This design was run with a modified .lib file in place of the original IHP SG13G2 PDK's. Gate delays, capacitances and power were changed (see the excerpt below), so these are not the results of the original IHP SG13G2. The PDK's .lef, .gds and wire RC files are unchanged.

===== src/rtl/mem_arb_pkg.sv =====
// Shared types and defaults for the fetch/data memory port arbiter.
package mem_arb_pkg;

    typedef enum logic [1:0] {
        StIdle,
        StBusyI,
        StBusyD
    } arb_state_e;

    localparam int unsigned PORT_I = 0;
    localparam int unsigned PORT_D = 1;

    localparam int unsigned DEF_MEM_LAT    = 2;
    localparam int unsigned DEF_STARVE_MAX = 4;

endpackage


===== src/rtl/mem_port_arbiter_if.sv =====
// Bundle of fetch port, data port and memory-side signals around the arbiter.
interface mem_port_arbiter_if #(
    parameter int unsigned ADDR_W = 32,
    parameter int unsigned DATA_W = 32
);
    logic              if_req;
    logic [ADDR_W-1:0] if_addr;
    logic [DATA_W-1:0] if_rdata;
    logic              if_valid;
    logic              if_stall;
    logic              d_req;
    logic              d_we;
    logic [ADDR_W-1:0] d_addr;
    logic [DATA_W-1:0] d_wdata;
    logic [DATA_W-1:0] d_rdata;
    logic              d_valid;
    logic              d_stall;
    logic [ADDR_W-1:0] mem_addr;
    logic [DATA_W-1:0] mem_wdata;
    logic              mem_read;
    logic              mem_write;
    logic [DATA_W-1:0] mem_rdata;

    // Arbiter side
    modport slave (
        input  if_req, if_addr, d_req, d_we, d_addr, d_wdata, mem_rdata,
        output if_rdata, if_valid, if_stall, d_rdata, d_valid, d_stall,
               mem_addr, mem_wdata, mem_read, mem_write
    );

    // Pipeline / memory side
    modport master (
        output if_req, if_addr, d_req, d_we, d_addr, d_wdata, mem_rdata,
        input  if_rdata, if_valid, if_stall, d_rdata, d_valid, d_stall,
               mem_addr, mem_wdata, mem_read, mem_write
    );

endinterface


===== src/rtl/mem_arb_timer.sv =====
// Loadable down-counter tracking the remaining busy cycles of a memory access.
module mem_arb_timer #(
    parameter int unsigned MEM_LAT = 2
) (
    input  logic clk,
    input  logic rst_n,
    input  logic load,
    input  logic dec,
    output logic zero
);
    localparam int unsigned CW = $clog2(MEM_LAT + 1);

    logic [CW-1:0] cnt_q;

    always_ff @(posedge clk or negedge rst_n) begin
        if (!rst_n) begin
            cnt_q <= '0;
        end else if (load) begin
            cnt_q <= CW'(MEM_LAT - 1);
        end else if (dec && (cnt_q != '0)) begin
            cnt_q <= cnt_q - 1'b1;
        end
    end

    assign zero = (cnt_q == '0);

endmodule


===== src/rtl/mem_port_arbiter.sv =====
// Arbitrates one single-ported memory between fetch and data; data has priority
// except when fetch has been passed over STARVE_MAX times in a row.
module mem_port_arbiter
    import mem_arb_pkg::*;
#(
    parameter int unsigned ADDR_W     = 32,
    parameter int unsigned DATA_W     = 32,
    parameter int unsigned MEM_LAT    = DEF_MEM_LAT,
    parameter int unsigned STARVE_MAX = DEF_STARVE_MAX
) (
    input logic               clk,
    input logic               rst_n,
    mem_port_arbiter_if.slave bus
);
    localparam int unsigned SW = $clog2(STARVE_MAX + 1);

    arb_state_e        state_q, state_d;
    logic [SW-1:0]     starve_q, starve_d;
    logic [ADDR_W-1:0] mem_addr_q, mem_addr_d;
    logic [DATA_W-1:0] mem_wdata_q, mem_wdata_d;
    logic              mem_read_q, mem_read_d;
    logic              mem_write_q, mem_write_d;
    logic [DATA_W-1:0] if_rdata_q, d_rdata_q;
    logic [DATA_W-1:0] if_rdata_c, d_rdata_c;

    logic busy, done, lat_zero;
    logic req_i, req_d, grant_i, grant_d, grant, grant_port;
    logic if_valid_c, d_valid_c;

    mem_arb_timer #(
        .MEM_LAT(MEM_LAT)
    ) u_timer (
        .clk  (clk),
        .rst_n(rst_n),
        .load (grant),
        .dec  (busy),
        .zero (lat_zero)
    );

    always_comb begin
        busy = (state_q != StIdle);
        done = busy && lat_zero;
        // The port just served is masked so the other one gets the completion edge
        req_i = bus.if_req && !(done && (state_q == StBusyI));
        req_d = bus.d_req && !(done && (state_q == StBusyD));
        grant_d = (!busy || done) && req_d && !(req_i && (starve_q == SW'(STARVE_MAX)));
        grant_i = (!busy || done) && req_i && !grant_d;
        grant = grant_i || grant_d;
        grant_port = grant_d ? 1'(PORT_D) : 1'(PORT_I);

        if_valid_c = done && (state_q == StBusyI);
        d_valid_c  = done && (state_q == StBusyD);
        if_rdata_c = if_valid_c ? bus.mem_rdata : if_rdata_q;
        d_rdata_c  = (d_valid_c && mem_read_q) ? bus.mem_rdata : d_rdata_q;
    end

    always_comb begin
        state_d     = state_q;
        starve_d    = starve_q;
        mem_addr_d  = mem_addr_q;
        mem_wdata_d = mem_wdata_q;
        mem_read_d  = mem_read_q;
        mem_write_d = mem_write_q;

        if (grant) begin
            if (grant_port == 1'(PORT_D)) begin
                state_d     = StBusyD;
                mem_addr_d  = bus.d_addr;
                mem_wdata_d = bus.d_wdata;
                mem_read_d  = !bus.d_we;
                mem_write_d = bus.d_we;
                if (bus.if_req && (starve_q != SW'(STARVE_MAX))) begin
                    starve_d = starve_q + 1'b1;
                end
            end else begin
                state_d     = StBusyI;
                mem_addr_d  = bus.if_addr;
                mem_read_d  = 1'b1;
                mem_write_d = 1'b0;
                starve_d    = '0;
            end
        end else if (done) begin
            state_d     = StIdle;
            mem_read_d  = 1'b0;
            mem_write_d = 1'b0;
        end
    end

    always_ff @(posedge clk or negedge rst_n) begin
        if (!rst_n) begin
            state_q     <= StIdle;
            starve_q    <= '0;
            mem_addr_q  <= '0;
            mem_wdata_q <= '0;
            mem_read_q  <= 1'b0;
            mem_write_q <= 1'b0;
            if_rdata_q  <= '0;
            d_rdata_q   <= '0;
        end else begin
            state_q     <= state_d;
            starve_q    <= starve_d;
            mem_addr_q  <= mem_addr_d;
            mem_wdata_q <= mem_wdata_d;
            mem_read_q  <= mem_read_d;
            mem_write_q <= mem_write_d;
            if_rdata_q  <= if_rdata_c;
            d_rdata_q   <= d_rdata_c;
        end
    end

    assign bus.if_valid  = if_valid_c;
    assign bus.d_valid   = d_valid_c;
    assign bus.if_rdata  = if_rdata_c;
    assign bus.d_rdata   = d_rdata_c;
    assign bus.if_stall  = bus.if_req & ~if_valid_c;
    assign bus.d_stall   = bus.d_req & ~d_valid_c;
    assign bus.mem_addr  = mem_addr_q;
    assign bus.mem_wdata = mem_wdata_q;
    assign bus.mem_read  = mem_read_q;
    assign bus.mem_write = mem_write_q;

endmodule

===== src/flat_wrapper.sv =====
// flat-port wrapper written by rule: the top's interface ports become plain ports
module mem_port_arbiter_flat import mem_arb_pkg::*;
#(
    parameter int unsigned ADDR_W     = 32,
    parameter int unsigned DATA_W     = 32,
    parameter int unsigned MEM_LAT    = DEF_MEM_LAT,
    parameter int unsigned STARVE_MAX = DEF_STARVE_MAX
)
  (clk, rst_n, bus_if_req, bus_if_addr, bus_d_req, bus_d_we, bus_d_addr, bus_d_wdata, bus_mem_rdata, bus_if_rdata, bus_if_valid, bus_if_stall, bus_d_rdata, bus_d_valid, bus_d_stall, bus_mem_addr, bus_mem_wdata, bus_mem_read, bus_mem_write);
  mem_port_arbiter_if #(.ADDR_W(ADDR_W), .DATA_W(DATA_W)) bus_i ();
  input logic clk;
  input logic rst_n;
  input wire logic [$bits(bus_i.if_req)-1:0] bus_if_req;
  input wire logic [$bits(bus_i.if_addr)-1:0] bus_if_addr;
  input wire logic [$bits(bus_i.d_req)-1:0] bus_d_req;
  input wire logic [$bits(bus_i.d_we)-1:0] bus_d_we;
  input wire logic [$bits(bus_i.d_addr)-1:0] bus_d_addr;
  input wire logic [$bits(bus_i.d_wdata)-1:0] bus_d_wdata;
  input wire logic [$bits(bus_i.mem_rdata)-1:0] bus_mem_rdata;
  output wire logic [$bits(bus_i.if_rdata)-1:0] bus_if_rdata;
  output wire logic [$bits(bus_i.if_valid)-1:0] bus_if_valid;
  output wire logic [$bits(bus_i.if_stall)-1:0] bus_if_stall;
  output wire logic [$bits(bus_i.d_rdata)-1:0] bus_d_rdata;
  output wire logic [$bits(bus_i.d_valid)-1:0] bus_d_valid;
  output wire logic [$bits(bus_i.d_stall)-1:0] bus_d_stall;
  output wire logic [$bits(bus_i.mem_addr)-1:0] bus_mem_addr;
  output wire logic [$bits(bus_i.mem_wdata)-1:0] bus_mem_wdata;
  output wire logic [$bits(bus_i.mem_read)-1:0] bus_mem_read;
  output wire logic [$bits(bus_i.mem_write)-1:0] bus_mem_write;
  assign bus_i.if_req = bus_if_req;
  assign bus_i.if_addr = bus_if_addr;
  assign bus_i.d_req = bus_d_req;
  assign bus_i.d_we = bus_d_we;
  assign bus_i.d_addr = bus_d_addr;
  assign bus_i.d_wdata = bus_d_wdata;
  assign bus_i.mem_rdata = bus_mem_rdata;
  assign bus_if_rdata = bus_i.if_rdata;
  assign bus_if_valid = bus_i.if_valid;
  assign bus_if_stall = bus_i.if_stall;
  assign bus_d_rdata = bus_i.d_rdata;
  assign bus_d_valid = bus_i.d_valid;
  assign bus_d_stall = bus_i.d_stall;
  assign bus_mem_addr = bus_i.mem_addr;
  assign bus_mem_wdata = bus_i.mem_wdata;
  assign bus_mem_read = bus_i.mem_read;
  assign bus_mem_write = bus_i.mem_write;
  mem_port_arbiter #(.ADDR_W(ADDR_W), .DATA_W(DATA_W), .MEM_LAT(MEM_LAT), .STARVE_MAX(STARVE_MAX)) u_core (.clk(clk), .rst_n(rst_n), .bus(bus_i));
endmodule

===== config.mk =====
export PLATFORM = ihp-sg13g2
export DESIGN_NAME = mem_port_arbiter_flat
export DESIGN_NICKNAME = d
export VERILOG_FILES = /design/src/rtl/mem_arb_pkg.sv /design/src/rtl/mem_port_arbiter_if.sv /design/src/rtl/mem_arb_timer.sv /design/src/rtl/mem_port_arbiter.sv /design/src/flat_wrapper.sv
export SDC_FILE = /design/constraint.sdc
export NUM_CORES = 1
export LEC_CHECK = 0
export ABC_CLOCK_PERIOD_IN_PS = 5680
export BUFFER_PORTS_ARGS = -buffer_cell sg13g2_buf_4
export CELL_PAD_IN_SITES_DETAIL_PLACEMENT = 0
export CELL_PAD_IN_SITES_GLOBAL_PLACEMENT = 1
export CORE_MARGIN = 24
export CORE_UTILIZATION = 42
export DETAILED_ROUTE_END_ITERATION = 16
export LIB_FILES = /design/modified/sg13g2_stdcell_typ_1p20V_25C.lib
export PLACE_DENSITY_LB_ADDON = 0.1
export SLEW_MARGIN = 10
export SYNTH_ARGS = -nofsm -noshare
export SYNTH_HDL_FRONTEND = slang
export SYNTH_HIERARCHICAL = 1
export SYNTH_SLANG_ARGS = --single-unit

===== constraint.sdc =====
create_clock -name clk -period 5.68 [get_ports clk]
set_clock_uncertainty 0.15 [all_clocks]
set_input_delay 0.852 -clock clk [delete_from_list [all_inputs] [get_ports clk]]
set_output_delay 0.852 -clock clk [all_outputs]
set_load 0.03 [all_outputs]

===== ihp-sg13g2_excerpts/config.mk =====
# From ihp-sg13g2/config.mk (excerpt)
# A value set with ?= is a default, which the design's own settings replace.
export DONT_USE_CELLS += \
sg13g2_lgcp_1 \
sg13g2_sighold \
sg13g2_slgcp_1 \
sg13g2_dfrbp_2
export IO_PLACER_V ?= Metal2
export IO_PLACER_H ?= Metal3
export MIN_ROUTING_LAYER    ?= Metal2
export MAX_ROUTING_LAYER    ?= Metal5

===== ihp-sg13g2_excerpts/tech.lef =====
# From ihp-sg13g2/lef/sg13g2_tech.lef (excerpt)
LAYER Metal2
  TYPE ROUTING ;
  DIRECTION VERTICAL ;
  PITCH 0.48 ;
  WIDTH 0.20 ;
END Metal2
LAYER Metal3
  TYPE ROUTING ;
  DIRECTION HORIZONTAL ;
  PITCH 0.42 ;
  WIDTH 0.20 ;
END Metal3
LAYER Metal4
  TYPE ROUTING ;
  DIRECTION VERTICAL ;
  PITCH 0.48 ;
  WIDTH 0.20 ;
END Metal4
LAYER Metal5
  TYPE ROUTING ;
  DIRECTION HORIZONTAL ;
  PITCH 0.42 ;
  WIDTH 0.20 ;
END Metal5
# From ihp-sg13g2/lef/sg13g2_stdcell.lef (excerpt)
SITE CoreSite
  CLASS CORE ;
  SIZE 0.48 BY 3.78 ;
END CoreSite

===== ihp-sg13g2_excerpts/setRC.tcl =====
# From ihp-sg13g2/setRC.tcl (excerpt)
# Resistance in kohm and capacitance in pF, per um of wire. Final timing uses extracted values instead.
set_layer_rc -layer Metal2 -resistance 2.53519E-03 -capacitance 1.69121E-04
set_layer_rc -layer Metal3 -resistance 1.54329E-03 -capacitance 1.82832E-04
set_layer_rc -layer Metal4 -resistance 6.31424E-04 -capacitance 1.66454E-04
set_layer_rc -layer Metal5 -resistance 6.84051E-04 -capacitance 8.57431E-05
set_wire_rc -signal -resistance 2.07259E-03 -capacitance 1.73072E-04
set_wire_rc -clock -resistance 2.48603E-03 -capacitance 1.44812E-04

===== ihp-sg13g2_excerpts/modified/cells.lib =====
/* Modified .lib (not the original IHP SG13G2 values) */
/* Excerpt of the modified library that the flow read. Cells: for some kinds of gate, the type with
   the most total area after synthesis of the first run. Some cells of the worst setup path after
   synthesis of the first run are included. Delay tables are given for some arcs of that path, cut
   to the rows and columns near its slews and loads. Where several tables fit an arc's edges, the
   slowest sets its delay; tables that set no delay on this path are left out. The other tables are
   samples, cut to their first index points. Other cells, attributes and tables are omitted. */
/* /design/modified/sg13g2_stdcell_typ_1p20V_25C.lib (modified) */
library (sg13g2_stdcell_typ_1p20V_25C) {
  delay_model : table_lookup;
  capacitive_load_unit (1,pf);
  leakage_power_unit : "1pW";
  time_unit : "1ns";
  voltage_unit : "1V";
  nom_voltage : 1.2;
  power_lut_template (POWER_7x7ds1) {
    variable_1 : input_transition_time;
    variable_2 : total_output_net_capacitance;
  }
  lu_table_template (TIMING_DELAY_7x7ds1) {
    variable_1 : input_net_transition;
    variable_2 : total_output_net_capacitance;
  }
  power_lut_template (passive_POWER_7x1ds1) {
    variable_1 : input_transition_time;
  }
  cell (sg13g2_a22oi_1) {
    area : 10.8486;
    cell_leakage_power : 84.7077;
    pin (Y) {
      direction : "output";
      function : "!((A1*A2)+(B1*B2))";
      timing () {
        related_pin : "A1";
        timing_sense : negative_unate;
        timing_type : combinational;
        cell_rise (TIMING_DELAY_7x7ds1) {
          index_1 ("0.0186, 0.0966");
          index_2 ("0.001, 0.0234");
          values ( \
            "0.0665126, 0.228226", \
            "0.100894, 0.269193" \
          );
        }
      }
    }
    pin (A1) {
      direction : "input";
      capacitance : 0.00372433;
      rise_capacitance : 0.00369668;
      fall_capacitance : 0.00375198;
    }
    pin (A2) {
      direction : "input";
      capacitance : 0.00371483;
      rise_capacitance : 0.00377647;
      fall_capacitance : 0.0036532;
    }
    pin (B1) {
      direction : "input";
      capacitance : 0.00364544;
      rise_capacitance : 0.00381006;
      fall_capacitance : 0.00348084;
    }
    pin (B2) {
      direction : "input";
      capacitance : 0.00361847;
      rise_capacitance : 0.00369455;
      fall_capacitance : 0.0035424;
    }
  }
  cell (sg13g2_and2_1) {
    area : 9.072;
    cell_leakage_power : 116.969;
    pin (X) {
      direction : "output";
      function : "(A*B)";
      timing () {
        related_pin : "A";
        timing_sense : positive_unate;
        timing_type : combinational;
        cell_rise (TIMING_DELAY_7x7ds1) {
          index_1 ("0.0966, 0.174, 0.3294, 0.6408");
          index_2 ("0.001, 0.0234");
          values ( \
            "0.15758, 0.269192", \
            "0.191378, 0.304312", \
            "0.239146, 0.356747", \
            "0.30284, 0.432061" \
          );
        }
      }
      timing () {
        related_pin : "B";
        timing_sense : positive_unate;
        timing_type : combinational;
        cell_rise (TIMING_DELAY_7x7ds1) {
          index_1 ("0.174, 0.3294");
          index_2 ("0.001, 0.0234");
          values ( \
            "0.196576, 0.309904", \
            "0.245222, 0.362589" \
          );
        }
      }
    }
    pin (A) {
      direction : "input";
      capacitance : 0.00261884;
      rise_capacitance : 0.0026207;
      fall_capacitance : 0.00261696;
    }
    pin (B) {
      direction : "input";
      capacitance : 0.0026122;
      rise_capacitance : 0.00266718;
      fall_capacitance : 0.00255722;
    }
  }
  cell (sg13g2_buf_1) {
    area : 7.2576;
    cell_leakage_power : 69.4997;
    pin (X) {
      direction : "output";
      function : "A";
    }
    pin (A) {
      direction : "input";
      capacitance : 0.00312348;
      rise_capacitance : 0.00316397;
      fall_capacitance : 0.00308299;
    }
  }
  cell (sg13g2_buf_2) {
    area : 9.072;
    pin (X) {
      direction : "output";
      function : "A";
      timing () {
        related_pin : "A";
        timing_sense : positive_unate;
        timing_type : combinational;
        cell_rise (TIMING_DELAY_7x7ds1) {
          index_1 ("0.0186, 0.0966");
          index_2 ("0.001, 0.0468, 0.078");
          values ( \
            "0.0549469, 0.123678, 0.166568", \
            "0.0916382, 0.161429, 0.204271" \
          );
        }
      }
    }
    pin (A) {
      direction : "input";
      capacitance : 0.00361458;
      rise_capacitance : 0.00367494;
      fall_capacitance : 0.00355422;
    }
  }
  cell (sg13g2_dfrbpq_1) {
    area : 48.9888;
    cell_leakage_power : 347.151;
    pin (Q) {
      direction : "output";
      function : "IQ";
      timing () {
        related_pin : "CLK";
        timing_sense : non_unate;
        timing_type : rising_edge;
        cell_fall (TIMING_DELAY_7x7ds1) {
          index_1 ("0.0186, 0.0966");
          index_2 ("0.001, 0.0234");
          values ( \
            "0.186685, 0.253033", \
            "0.232192, 0.298692" \
          );
        }
      }
    }
    pin (CLK) {
      direction : "input";
      capacitance : 0.00326822;
      rise_capacitance : 0.00350383;
      fall_capacitance : 0.00299334;
      internal_power () {
        rise_power (passive_POWER_7x1ds1) {
          index_1 ("0.0186, 0.0966, 0.174");
          values ( \
            "0.0114887, 0.0110869, 0.0111144" \
          );
        }
      }
    }
    pin (D) {
      direction : "input";
      capacitance : 0.00167515;
      rise_capacitance : 0.00166325;
      fall_capacitance : 0.00168707;
    }
    pin (RESET_B) {
      direction : "input";
      capacitance : 0.00600226;
      rise_capacitance : 0.00601398;
      fall_capacitance : 0.00599249;
    }
    ff (IQ,IQN) {
      clear : "RESET_B'";
      clocked_on : "CLK";
      next_state : "D";
    }
  }
  cell (sg13g2_inv_1) {
    area : 5.4432;
    cell_leakage_power : 28.3514;
    pin (Y) {
      direction : "output";
      function : "!(A)";
      timing () {
        related_pin : "A";
        timing_sense : negative_unate;
        timing_type : combinational;
        cell_rise (TIMING_DELAY_7x7ds1) {
          index_1 ("0.0186, 0.0966");
          index_2 ("0.001, 0.0234, 0.039");
          values ( \
            "0.0273511, 0.112913, 0.170422", \
            "0.0529784, 0.169414, 0.229215" \
          );
        }
      }
    }
    pin (A) {
      direction : "input";
      capacitance : 0.00295347;
      rise_capacitance : 0.00300678;
      fall_capacitance : 0.00290018;
    }
  }
  cell (sg13g2_mux2_1) {
    area : 18.144;
    cell_leakage_power : 137.95;
    pin (X) {
      direction : "output";
      function : "(!S*A0)+(S*A1)";
      timing () {
        related_pin : "S";
        timing_sense : negative_unate;
        timing_type : combinational;
        when : "(A0 * !A1)";
        cell_fall (TIMING_DELAY_7x7ds1) {
          index_1 ("0.0186, 0.0966, 0.174, 0.3294");
          index_2 ("0.001, 0.0234, 0.039, 0.0648");
          values ( \
            "0.134449, 0.198543, 0.233587, 0.290077", \
            "0.166832, 0.230857, 0.266019, 0.322517", \
            "0.187468, 0.251378, 0.286684, 0.343144", \
            "0.217069, 0.28107, 0.316279, 0.37284" \
          );
        }
      }
      internal_power () {
        related_pin : "S";
        rise_power (POWER_7x7ds1) {
          index_1 ("0.0186, 0.0966");
          index_2 ("0.001, 0.0234, 0.039");
          values ( \
            "0.0155213, 0.0161721, 0.0162191", \
            "0.0153651, 0.0159829, 0.0160828" \
          );
        }
      }
    }
    pin (A0) {
      direction : "input";
      capacitance : 0.00286397;
      rise_capacitance : 0.0029077;
      fall_capacitance : 0.00282022;
    }
    pin (A1) {
      direction : "input";
      capacitance : 0.00297115;
      rise_capacitance : 0.00301471;
      fall_capacitance : 0.00292759;
    }
    pin (S) {
      direction : "input";
      capacitance : 0.00520182;
      rise_capacitance : 0.00524949;
      fall_capacitance : 0.00515415;
    }
  }
  cell (sg13g2_nand2_1) {
    area : 7.2576;
    cell_leakage_power : 54.4346;
    pin (Y) {
      direction : "output";
      function : "!(A*B)";
      timing () {
        related_pin : "A";
        timing_sense : negative_unate;
        timing_type : combinational;
        cell_rise (TIMING_DELAY_7x7ds1) {
          index_1 ("0.0186, 0.0966");
          index_2 ("0.001, 0.0234, 0.039");
          values ( \
            "0.0356673, 0.136371, 0.204251", \
            "0.0686178, 0.203335, 0.273637" \
          );
        }
      }
    }
    pin (A) {
      direction : "input";
      capacitance : 0.0043289;
      rise_capacitance : 0.00439146;
      fall_capacitance : 0.00426633;
    }
    pin (B) {
      direction : "input";
      capacitance : 0.00446718;
      rise_capacitance : 0.00464405;
      fall_capacitance : 0.0042903;
    }
  }
  cell (sg13g2_nor2_1) {
    area : 7.2576;
    pin (Y) {
      direction : "output";
      function : "!(A+B)";
      timing () {
        related_pin : "A";
        timing_sense : negative_unate;
        timing_type : combinational;
        cell_rise (TIMING_DELAY_7x7ds1) {
          index_1 ("0.0186, 0.0966");
          index_2 ("0.0234, 0.039");
          values ( \
            "0.162542, 0.246934", \
            "0.191798, 0.276474" \
          );
        }
      }
    }
    pin (A) {
      direction : "input";
      capacitance : 0.003588;
      rise_capacitance : 0.00355437;
      fall_capacitance : 0.00362163;
    }
    pin (B) {
      direction : "input";
      capacitance : 0.00344449;
      rise_capacitance : 0.00353147;
      fall_capacitance : 0.0033575;
    }
  }
  cell (sg13g2_nor2b_1) {
    area : 9.072;
    cell_leakage_power : 117.232;
    pin (Y) {
      direction : "output";
      function : "!(A+!B_N)";
      timing () {
        related_pin : "B_N";
        timing_sense : positive_unate;
        timing_type : combinational;
        cell_rise (TIMING_DELAY_7x7ds1) {
          index_1 ("0.0186, 0.0966");
          index_2 ("0.0234, 0.039");
          values ( \
            "0.191007, 0.275414", \
            "0.222766, 0.307433" \
          );
        }
      }
    }
    pin (A) {
      direction : "input";
      capacitance : 0.00344971;
      rise_capacitance : 0.00353691;
      fall_capacitance : 0.0033625;
    }
    pin (B_N) {
      direction : "input";
      capacitance : 0.0026738;
      rise_capacitance : 0.00270943;
      fall_capacitance : 0.00263817;
    }
  }
  cell (sg13g2_o21ai_1) {
    area : 9.072;
    cell_leakage_power : 106.378;
    pin (Y) {
      direction : "output";
      function : "!((A1+A2)*B1)";
      timing () {
        related_pin : "A1";
        timing_sense : negative_unate;
        timing_type : combinational;
        cell_rise (TIMING_DELAY_7x7ds1) {
          index_1 ("0.0186, 0.0966, 0.174");
          index_2 ("0.001, 0.0234, 0.039");
          values ( \
            "0.0848887, 0.284006, 0.42035", \
            "0.121092, 0.325161, 0.461863", \
            "0.144633, 0.360382, 0.497585" \
          );
        }
      }
      internal_power () {
        related_pin : "B1";
        rise_power (POWER_7x7ds1) {
          index_1 ("0.0186, 0.0966");
          index_2 ("0.001, 0.0234, 0.039");
          values ( \
            "0.00208863, 0.002722, 0.0027126", \
            "0.00189948, 0.00243091, 0.00247898" \
          );
        }
      }
    }
    pin (A1) {
      direction : "input";
      capacitance : 0.00495618;
      rise_capacitance : 0.00509234;
      fall_capacitance : 0.00482001;
    }
    pin (A2) {
      direction : "input";
      capacitance : 0.00491068;
      rise_capacitance : 0.00518548;
      fall_capacitance : 0.00463588;
    }
    pin (B1) {
      direction : "input";
      capacitance : 0.00471816;
      rise_capacitance : 0.00485044;
      fall_capacitance : 0.00458587;
    }
  }
}

The following results are with the modified .lib, not the original.
## After elaboration in Yosys (flattened, before gate mapping)

Cells that the tools add are included.

| cells by class | value |
|---|---|
| mux-type cells | 16 |
| reductions and logical operators | 28 |
| eq/ne operators | 5 |
| $add $sub $neg | 2 |
| bitwise operators | 4 |

Operators by type and width:

| operator | number |
|---|---|
| $mux 32 | 3 |
| $logic_and 1x1->1 | 13 |
| $mux 2 | 5 |
| $reduce_bool 2->1 | 4 |
| $logic_not 1->1 | 6 |
| $mux 1 | 6 |
| $mux 3 | 2 |
| $reduce_and 2->1 | 2 |
| $add 3x1->3 const B | 1 |
| $eq 3x3->1 const B | 1 |
| $ne 3x3->1 const B | 1 |
| $and 1x1->1 | 2 |
| $eq 2x1->1 const B | 1 |
| $eq 2x2->1 const B | 1 |
| $logic_not 2->1 | 1 |
| $logic_or 1x1->1 | 2 |
| $ne 2x2->1 const B | 1 |
| $not 1->1 | 2 |
| $sub 2x1->2 const B | 1 |

| storage, ports and cells | value |
|---|---|
| input port bits | 133 |
| word-level logic and storage cells | 64 |
| output and inout bits | 134 |
| bits in registers | 137 |

## Logic depth before layout (Yosys ltp)

Gate-level depths: netlist of the first run.

| logic depth | value |
|---|---|
| depth after elaboration | 12 |
| gate-level depth with buffers | 9 |
| depth with buffers taken out | 6 |

## Modules after synthesis

Netlist of the first run, hierarchy kept.

By module, submodules not included:

| module | instances | area an instance (um^2) | cells an instance | sequential area each (um^2) |
|---|---|---|---|---|
| mem_port_arbiter | 1 | 10255.5 | 441 | 6613.5 |
| mem_arb_timer | 1 | 163.3 | 9 | 98.0 |

## Least setup slack after synthesis of the first run

Ideal clock, no wire load.

| path | value |
|---|---|
| path kind | reg2out |
| start point | register u_core.u_timer.cnt_q[0] |
| end point | output bus_d_rdata[10] |
| cell stages (with the launch flop) | 8 |
| arrival | 1.743 ns |
| path buffers | 2 |
| required time | 4.678 ns |
| path slack | 2.935 ns |
| cell sequence | dfrbpq_1 nor2_1 and2_1 nor2b_1 and2_1 buf_1 buf_2 mux2_1 |

| on the way | value |
|---|---|
| word-level cells in the longest chain between the ends | 5 |

RTL lines:

| item | line | RTL |
|---|---|---|
| start, declared | mem_arb_timer.sv:13 | `logic [CW-1:0] cnt_q;` |
| start signal, assigned | mem_arb_timer.sv:19 | `cnt_q <= CW'(MEM_LAT - 1);` |
| start signal, assigned | mem_arb_timer.sv:21 | `cnt_q <= cnt_q - 1'b1;` |
| $logic_not 2->1 | mem_arb_timer.sv:25 | `assign zero = (cnt_q == '0);` |
| net u_core.lat_zero | mem_port_arbiter.sv:26 | `logic busy, done, lat_zero;` |
| $logic_and 1x1->1 | mem_port_arbiter.sv:42 | `done = busy && lat_zero;` |
| $logic_and 1x1->1 | mem_port_arbiter.sv:52 | `d_valid_c = done && (state_q == StBusyD);` |
| net bus_d_valid | flat_wrapper.sv:24 | `output wire logic [$bits(bus_i.d_valid)-1:0] bus_d_valid;` |
| $logic_and 1x1->1 | mem_port_arbiter.sv:54 | `d_rdata_c = (d_valid_c && mem_read_q) ? bus.mem_rdata : d_rdata_q;` |
| $mux 32 | mem_port_arbiter.sv:54 |  |
| end, declared | flat_wrapper.sv:23 | `output wire logic [$bits(bus_i.d_rdata)-1:0] bus_d_rdata;` |

The timed path passes the listed nets, and every way through them passes these cells.

## Worst setup path in the final report of the first run

| path | value |
|---|---|
| start point | register u_core.u_timer.cnt_q[0] |
| end point | output bus_d_rdata[13] |

| on the way | value |
|---|---|
| word-level cells in the longest chain between the ends | 5 |

RTL lines:

| item | line |
|---|---|
| $logic_not 2->1 | mem_arb_timer.sv:25 |
| net u_core.lat_zero | mem_port_arbiter.sv:26 |
| $logic_and 1x1->1 | mem_port_arbiter.sv:42 |
| $logic_and 1x1->1 | mem_port_arbiter.sv:52 |
| $logic_and 1x1->1 | mem_port_arbiter.sv:54 |
| $mux 32 | mem_port_arbiter.sv:54 |

The timed path passes the listed nets, and every way through them passes these cells.

## The excerpt's cells in the synthesized netlist of the first run

Instances and area:

| cell type | number | total area (um^2) |
|---|---|---|
| dfrbpq_1 | 137 | 6711.5 |
| mux2_1 | 96 | 1741.8 |
| o21ai_1 | 44 | 399.2 |
| a22oi_1 | 35 | 379.7 |
| and2_1 | 39 | 353.8 |
| inv_1 | 37 | 201.4 |
| buf_1 | 12 | 87.1 |
| buf_2 | 8 | 72.6 |
| nand2_1 | 7 | 50.8 |
| nor2b_1 | 4 | 36.3 |
| nor2_1 | 4 | 29.0 |
| other types (11) | 27 | 355.6 |
| all cells | 450 | 10418.8 |

## Cell delays on the worst setup path before layout of the first run

Ideal clock, no wire load.

| launch | value |
|---|---|
| path kind | reg2out |
| launch clock arrival | 0.0000 ns |

Arcs:

| cell type | arc | edge in and out | input slew (ns) | fanout | load capacitance (pF) | cell delay (ns) |
|---|---|---|---|---|---|---|
| dfrbpq_1 | CLK->Q | rise->fall | 0.0000 | 4 | 0.0146 | 0.2161 |
| nor2_1 | A->Y | fall->rise | 0.0647 | 7 | 0.0296 | 0.2135 |
| and2_1 | A->X | rise->rise | 0.2421 | 2 | 0.0064 | 0.2401 |
| nor2b_1 | B_N->Y | rise->rise | 0.0748 | 3 | 0.0362 | 0.2833 |
| and2_1 | B->X | rise->rise | 0.2926 | 1 | 0.0032 | 0.2449 |
| buf_1 | A->X | rise->rise | 0.0550 | 5 | 0.0215 | 0.1231 |
| buf_2 | A->X | rise->rise | 0.0946 | 10 | 0.0525 | 0.1683 |
| mux2_1 | S->X | rise->fall | 0.1136 | 2 | 0.0317 | 0.2541 |

| end of the path | value |
|---|---|
| arrival | 1.7433 ns |
| required time | 4.6780 ns |
| path slack | 2.9347 ns |

The following results are with the modified .lib, not the original.
==> flow_summary.toml, run 1 <==
[hold_path]
hold_class = "register to register"

[run_status]
status = "finished with violations"
violations = "max-fanout violations"

[final_layout]
stdcell_count = 799
stdcell_area_sq_mm = 0.0159
utilization_pct = 65.3
diodes = 0
syn_to_final_growth_pct = 53.0
drive_gt1_share_pct = 40.8
layout_commonest_cell = "buf_4"
fin_nets = 925
final_cell_mix = "266 x buf_4, 137 x dfrbpq_1, 96 x mux2_1, 54 x buf_1, 44 x o21ai_1"

[setup_path]
worstSetupPathType = "register to output pin"
cp-end-kind = "output pin"
critPathRequiredTime_ns = 4.68
cp-endpoint = "bus_d_rdata[13]"
r2r_start = "u_core/u_timer/cnt_q[0]$_DFFE_PN0P_"
r2r-end = "u_core/bus.mem_wdata[7]$_DFFE_PN0P_"
ff2ff_setup_slack_ns = 2.57
arrival_ns = 2.66
r2r_cells = 9
path_max_fanout = 8
cp-start-kind = "register"
startpoint = "u_core/u_timer/cnt_q[0]$_DFFE_PN0P_"

[synthesis]
netlist.area_leader.share_pct = 64.4
ys_ff_latch = 137
synth_cells = 450
syn_area_sq_mm = 0.0104
syn_nets = 583
yosysSeqAreaShare_pct = 64.4
ys.flop_type = "dfrbpq_1"
ys_warn_count = 5
ys_types = 22
synth.area.top_cells = "dfrbpq_1 64%, mux2_1 17%, o21ai_1 3.8%"
synth.avg_cell_area_sq_um = 23.2
synth_top_area_cell = "dfrbpq_1"

[clock_network]
clk_path_buf_depth = 3
postCtsSetupBuffers = 0
cts_sinks = 137
ctsHoldBuffers = 0
cts.reportedPaths.clkPinSlew_ns = 0.02
cts_root_buf = "buf_8"
clkLatencyLatePin_ns = 0.41
cts_tree = "done"
ctsHtreeMaxLevel = 5
cts_buffers = 49
cts_resized = 0

[placed_design]
placed_cells = 741
gp_congestion = 0.593
place_hpwl_microns = 21700
place.port_buffers = 266
placed_cell_area_sq_mm = 0.0144

[routing]
wire_per_inst_microns = 33.3
routed_wl_microns = 26600
vias = 4423
final_antenna_net_count = 0
viasPerCell = 5.54
drc = 0
dr.pass1.iters = 4
drtIter0Drc = 161

[power]
power_mw = 6.76
power_leakage_nw = 494
p_comb_share_pct = 37.8
p_sw_share_pct = 24.1
vdd_drop_max_v = 0.00294
p_per_area_mw_per_mm2 = 424
power.switching_mw = 1.63
p_clk_share_pct = 29.5
p_seq_share_pct = 32.7
p_int_mw = 5.13

[grt]
grt_pass1_wl_microns = 39100
grt_pass1_vias = 5157
grt_overflow = 0
antenna_found_initial = 0
grt_use_total_pct = 8.51
grt_start_max_net_pins = 17

[floorplanning]
fp.dieW_microns = 206
fp.dieH_microns = 206
n_tap_cell = 0
initial_core_util_pct = 42.7
core_area_sq_mm = 0.0244
top_level_ports = 267
placementRows = 41
die-area_sq_mm = 0.0422

[sta]
finalSetupViolCount = 0
worst_pin_slew_ns = 0.540
setup_tns_ns = 0
rsz0062_at_grt = "false"
drv_fanout = 1
max_slew_margin_pct = 78.5
fmax_ghz = 0.273
finalHoldViolCount = 0
period_needed_ns = 3.66
fin_crit_sh_pct = 64.4
finalMaxSlewViolations = 0

[flow_run]
drv_cap = 0
==> routing by layer <==
layer	routed length (microns)	GRT usage (%)	vias up
Metal5	16	0	-
Metal4	358	0.189	2
Metal3	12100	14.1	43
Metal2	14100	20.4	2027
Metal1	-	-	2351
==> cell type report <==
| cell class | count | area [sq um] |
|---|---|---|
| inverter | 37 | 201 |
| timing repair buffer | 320 | 4250 |
| fill | 1125 | 8460 |
| multi-input combinational | 247 | 3190 |
| clock buffer | 58 | 1590 |
| sequential | 137 | 6710 |
==> synthesized netlist by cell type, types with 3 or more instances <==
cell type / instances
dfrbpq_1: 137
mux2_1: 96
o21ai_1: 44
and2_1: 39
inv_1: 37
a22oi_1: 35
buf_1: 12
buf_2: 8
nand2_1: 7
buf_4: 6
nand2b_1: 5
nor2_1: 4
nor2b_1: 4
a21o_1: 3
buf_8: 3
==> how the worst min path moves through the flow <==
stage / from / endpoint / slack [ns] / depth (start not counted)
4_1_cts: u_core/bus.mem_wdata[18]$_DFFE_PN0P_ / u_core/bus.mem_wdata[18]$_DFFE_PN0P_ / 0.22 / 1
2_1_floorplan: u_core/u_timer/cnt_q[1]$_DFFE_PN0P_ / u_core/u_timer/cnt_q[1]$_DFFE_PN0P_ / 0.23 / 1
3_5_place_dp: u_core/d_rdata_q[21]$_DFF_PN0_ / u_core/d_rdata_q[21]$_DFF_PN0_ / 0.21 / 1
5_1_grt: u_core/bus.mem_wdata[19]$_DFFE_PN0P_ / u_core/bus.mem_wdata[19]$_DFFE_PN0P_ / 0.23 / 1
6_report: u_core/d_rdata_q[3]$_DFF_PN0_ / u_core/d_rdata_q[3]$_DFF_PN0_ / 0.22 / 1
3_3_place_gp: u_core/if_rdata_q[30]$_DFF_PN0_ / u_core/if_rdata_q[30]$_DFF_PN0_ / 0.21 / 1
==> worst max-delay path, cell delays in order (launching register included) <==
cell and delay [ns]:
dfrbpq_1 0.24, nor2_1 0.27, and2_1 0.27, nor2b_1 0.16
and2_1 0.28, buf_1 0.24, buf_1 0.19, buf_1 0.25
mux2_1 0.23, buf_4 0.10
==> flip-flops by register name, indices dropped and copies added (netlist names) <==
| name | count |
|---|---|
| u_core/starve_q | 3 |
| u_core/bus.mem_addr | 32 |
| u_core/state_q | 2 |
| u_core/if_rdata_q | 32 |
| u_core/d_rdata_q | 32 |
| u_core/bus.mem_wdata | 32 |
| u_core/bus.mem_write | 1 |
| u_core/bus.mem_read | 1 |
| u_core/u_timer/cnt_q | 2 |
==> power groups by stage <==
stage               clock network (mW)  logic (mW)  registers (mW)
CTS                               2.01        2.59            2.21
finish                            1.99        2.56            2.21
global placement                     0        2.57            2.21
global route                      2.06        2.68            2.24
floorplan                            0        1.16            2.36
detailed placement                   0        2.58            2.22
==> per-stage QoR <==
step / setup slack [ns] / hold slack, ns
2_1_floorplan: 2.93 / 0.235
3_3_place_gp: 2.49 / 0.210
3_5_place_dp: 2.37 / 0.211
4_1_cts: 1.95 / 0.222
5_1_grt: 1.77 / 0.229
6_report: 2.02 / 0.217
==> kinds of logic (layout without fill, tap and decap cells) <==
| kind of cell | after synthesis | in the layout | synth area share [%] |
|---|---|---|---|
| AO/OA/AOI/OAI | 83 | 83 | 7.93 |
| buffers and inverters | 66 | 415 | 4.98 |
| flip-flops | 137 | 137 | 64.4 |
| multiplexers | 96 | 96 | 16.7 |
| AND/OR/NAND/NOR | 68 | 68 | 5.96 |
Power figures use the tool's default switching activity.
==> inputs of run 2 (changes only) <==
ABC_CLOCK_PERIOD_IN_PS = 3600   (was 5680)
CORE_UTILIZATION = 39   (was 42)
clock period = 3.6 ns   (was 5.68 ns; I/O delays follow)
The following results are with the modified .lib, not the original.
==> flow_summary.toml, run 2 (synthesis gave the netlist of run 1 again) <==
[final_layout]
syn_to_final_growth_pct = 53.2
utilization_pct = 61.6
fin_nets = 928
drive_gt1_share_pct = 40.9
stdcell_area_sq_mm = 0.0160
stdcell_count = 802
diodes = 0
final_cell_mix = "266 x buf_4, 137 x dfrbpq_1, 96 x mux2_1, 55 x buf_1, 44 x o21ai_1"
nFillCells = 1239
layout_commonest_cell = "buf_4"

[floorplanning]
fp.dieH_microns = 211
fp.dieW_microns = 211
initial_core_util_pct = 40.2
core_area_sq_mm = 0.0259
placementRows = 42
die-area_sq_mm = 0.0447
top_level_ports = 267
n_tap_cell = 0

[placed_design]
placed_cells = 744
place.port_buffers = 266
gp_congestion = 0.604
placed_cell_area_sq_mm = 0.0144
place_hpwl_microns = 23000

[routing]
vias = 4543
wl_metal2_microns = 14100
wl_metal3_microns = 13500
metal4WireLength_microns = 260
drc = 0
wire_per_inst_microns = 34.7
routed_wl_microns = 27800
drtIter0Drc = 223
dr.pass1.iters = 4
final_antenna_net_count = 0
viasPerCell = 5.66

[power]
vdd_drop_max_v = 0.0103
p_per_area_mw_per_mm2 = 670
power_leakage_nw = 564

[hold_path]
hp-start = "bus_d_wdata[3]"
hold_class = "primary input to register"
holdPathStages = 2

[sta]
max_slew_margin_pct = 86.7
drv_fanout = 1
finalHoldViolCount = 0
fin_crit_sh_pct = 85.1
worst_pin_slew_ns = 0.333
finalSetupViolCount = 0
period_needed_ns = 3.06
rsz0062_at_grt = "false"
setup_tns_ns = 0
finalMaxSlewViolations = 0
fmax_ghz = 0.327

[setup_path]
arrival_ns = 2.37
path_max_fanout = 8
r2r_cells = 7
cp-end-kind = "output pin"
critPathRequiredTime_ns = 2.91
worstSetupPathType = "register to output pin"
r2r_start = "u_core/u_timer/cnt_q[0]$_DFFE_PN0P_"
cp-start-kind = "register"
startpoint = "u_core/u_timer/cnt_q[0]$_DFFE_PN0P_"

[clock_network]
cts_sinks = 137
postCtsSetupBuffers = 0
cts.reportedPaths.clkPinSlew_ns = 0.03
cts_root_buf = "buf_8"
clk_path_buf_depth = 3
clkLatencyLatePin_ns = 0.41
cts_tree = "done"
ctsHtreeMaxLevel = 5
cts_buffers = 49
cts_resized = 0
ctsHoldBuffers = 0

[grt]
antenna_found_initial = 0
grt_start_max_net_pins = 17
grt_pass1_vias = 5146
grt_use_total_pct = 8.29
grt_overflow = 0
grt_pass1_wl_microns = 40400

[run_status]
status = "finished with violations"
violations = "max-fanout violations"

[flow_run]
drv_cap = 0
run 2: cell types whose count changed in the layout (fill, tap and decap cells not counted):
| cell | delta |
|---|---|
| buf_2 | +2 |
| buf_1 | +1 |
run 2: per-layer routing:
metal / track usage [%] / vias to the layer above / part of all wire, %
Metal1: - / 2363 / -
Metal2: 19.4 / 2134 / 51
Metal3: 14.3 / 46 / 48
Metal4: 0 / 0 / 0.93
Metal5: 0 / - / 0
run 2: path summary, 6_finish.rpt:
check / endpoint / slack [ns]
setup reg to reg: u_core/bus.mem_wdata[18]$_DFFE_PN0P_ / 1.26
hold / removal: u_core/bus.mem_wdata[3]$_DFFE_PN0P_ / 0.17
hold reg to reg: u_core/d_rdata_q[30]$_DFF_PN0_ / 0.22
min in group asynchronous: u_core/bus.mem_wdata[19]$_DFFE_PN0P_ / 0.22
max in group asynchronous: u_core/d_rdata_q[17]$_DFF_PN0_ / 2.27
setup / recovery: bus_d_rdata[27] / 0.54
run 2: worst max-delay path, stage by stage, from the launching register on:
cell      delay [ns]
dfrbpq_1        0.24
nor2_1          0.26
and2_1          0.27
nor2b_1         0.16
and2_1          0.40
buf_1           0.28
mux2_1          0.24
buf_4           0.11
run 2: stage by stage:
stage / power, mW / hold WS [ns] / setup WS, ns
after floorplan: 5.56 / 0.235 / 1.17
after global placement: 7.57 / 0.210 / 0.976
after detailed placement: 7.61 / 0.211 / 0.942
after CTS: 10.8 / 0.141 / 0.502
after global routing: 11.1 / 0.135 / 0.313
final: 10.7 / 0.174 / 0.537
run 2: cell type report:
class,instances,area [sq um],share of cell area [%]
Clock buffer,58,1590,9.93
Multi-Input combinational cell,247,3190,20.0
Inverter,37,201,1.26
Sequential cell,137,6710,42.0
Timing Repair Buffer,323,4280,26.8
run 2: power breakdown:
part	internal, mW	switching [mW]
sequential	3.23	0.251
combinational	2.39	1.68
clock	2.48	0.663
==> inputs of run 3 (changes only) <==
CORE_UTILIZATION = 40   (was 39)
CTS_BUF_LIST = sg13g2_buf_4 sg13g2_buf_8   (was default)
The following results are with the modified .lib, not the original.
==> flow_summary.toml, run 3 (synthesis gave the netlist of run 1 again) <==
[clock_network]
postCtsSetupBuffers = 0
cts_resized = 0
cts.reportedPaths.clkPinSlew_ns = 0.02
clkLatencyLatePin_ns = 0.32
cts_tree = "done"
ctsHoldBuffers = 0
ctsHtreeMaxLevel = 5
cts_buffers = 49
clk_path_buf_depth = 3
cts_root_buf = "buf_8"
cts_sinks = 137

[sta]
fmax_ghz = 0.318
fin_crit_sh_pct = 87.3
finalHoldViolCount = 0
setup_tns_ns = 0
finalSetupViolCount = 0
rsz0062_at_grt = "false"
period_needed_ns = 3.14
worst_pin_slew_ns = 0.471
hold_ws_ns = 0.218
max_slew_margin_pct = 81.2
finalMaxSlewViolations = 0
drv_fanout = 1

[grt]
grt_pass1_wl_microns = 39300
grtUsagemetal4_pct = 0
grt_pass1_vias = 5037
gr-usage-metal3_pct = 13.4
top_usage_layer = "Metal2"
antenna_found_initial = 0
grt_start_max_net_pins = 17
grt_overflow = 0
grt_use_total_pct = 8.11
use_metal2_pct = 19.7

[setup_path]
critPathRequiredTime_ns = 2.91
worstSetupPathType = "register to output pin"
cp-end-kind = "output pin"
startpoint = "u_core/u_timer/cnt_q[0]$_DFFE_PN0P_"
path_max_fanout = 8
r2r_start = "u_core/u_timer/cnt_q[0]$_DFFE_PN0P_"
arrival_ns = 2.45
cp-start-kind = "register"
ff2ff_setup_slack_ns = 0.90

[final_layout]
multi_input_area_sq_mm = 0.00319
fin_nets = 924
final_cell_mix = "267 x buf_4, 137 x dfrbpq_1, 96 x mux2_1, 52 x buf_1, 49 x buf_8"
diodes = 0
drive_gt1_share_pct = 39.8
seqCellArea_sq_mm = 0.00671
layout_commonest_cell = "buf_4"
syn_to_final_growth_pct = 49.3
nFillCells = 1267

[routing]
wl_metal3_microns = 12300
viasPerCell = 5.59
vias = 4459
dr.pass1.iters = 4
metal4WireLength_microns = 268
wire_per_inst_microns = 33.4
drc = 0
wl_metal2_microns = 14000
routed_wl_microns = 26600
drtIter0Drc = 200
final_antenna_net_count = 0

[hold_path]
hp-start = "u_core/if_rdata_q[27]$_DFF_PN0_"
hold_class = "register to register"

[floorplanning]
die-area_sq_mm = 0.0438
core_area_sq_mm = 0.0256
initial_core_util_pct = 40.7
fp.dieH_microns = 209
n_tap_cell = 0
fp.dieW_microns = 209
top_level_ports = 267
placementRows = 42

[placed_design]
place.port_buffers = 266
place_hpwl_microns = 22100
gp_congestion = 0.596

[power]
p_per_area_mw_per_mm2 = 637
power_leakage_nw = 557
vdd_drop_max_v = 0.0124

[run_status]
status = "finished with violations"
violations = "max-fanout violations"

[flow_run]
drv_cap = 0
run 3: cell count changes in the layout (fill, tap and decap cells not counted), sizes merged:
cell and delta:
buf -13, inv +9
run 3: worst paths after layout:
path                                                         to  cells past startpoint
max                                             bus_d_rdata[14]                      8
min                             u_core/if_rdata_q[27]$_DFF_PN0_                      1
max reg2reg                u_core/bus.mem_wdata[30]$_DFFE_PN0P_                      7
min reg2reg                     u_core/if_rdata_q[27]$_DFF_PN0_                      1
max in group asynchronous   u_core/bus.mem_addr[17]$_DFFE_PN0P_                      4
min in group asynchronous  u_core/bus.mem_wdata[20]$_DFFE_PN0P_                      1
run 3: report_power, final:
group	internal (mW)	switching [mW]	total (mW)
combinational	2.38	1.67	4.05
sequential	3.23	0.245	3.47
clock	1.81	0.578	2.39
total	7.42	2.49	9.91
run 3: metrics by stage:
stage	cell area [sq um]	power [mW]	setup WS, ns	cells	utilization, %
global placement	14400	7.55	0.909	740	56.1
finish	15600	9.91	0.458	798	60.8
floorplan	10400	5.56	1.17	450	-
detailed placement	14400	7.58	0.794	740	56.1
global route	15600	10.3	0.203	798	60.8
CTS	15600	9.99	0.417	798	60.8
run 3: metal layers:
metal   part of all wire [%]  up-vias
Metal5                     0        -
Metal4                   1.0        0
Metal3                    46       33
Metal2                    53     2071
Metal1                     -     2355
run 3: cell type report:
class | count | share of cell area (%)
Sequential cell | 137 | 43.1
Timing Repair Buffer | 319 | 27.3
Multi-Input combinational cell | 247 | 20.5
Clock buffer | 49 | 7.43
Inverter | 37 | 1.29
Clock inverter | 9 | 0.315
run 3: worst max-delay path, cell delays in order, from the launching register on:
cell	delay (ns)
dfrbpq_1	0.24
nor2_1	0.26
and2_1	0.28
nor2b_1	0.18
and2_1	0.40
buf_4	0.22
buf_1	0.22
mux2_1	0.23
buf_4	0.10
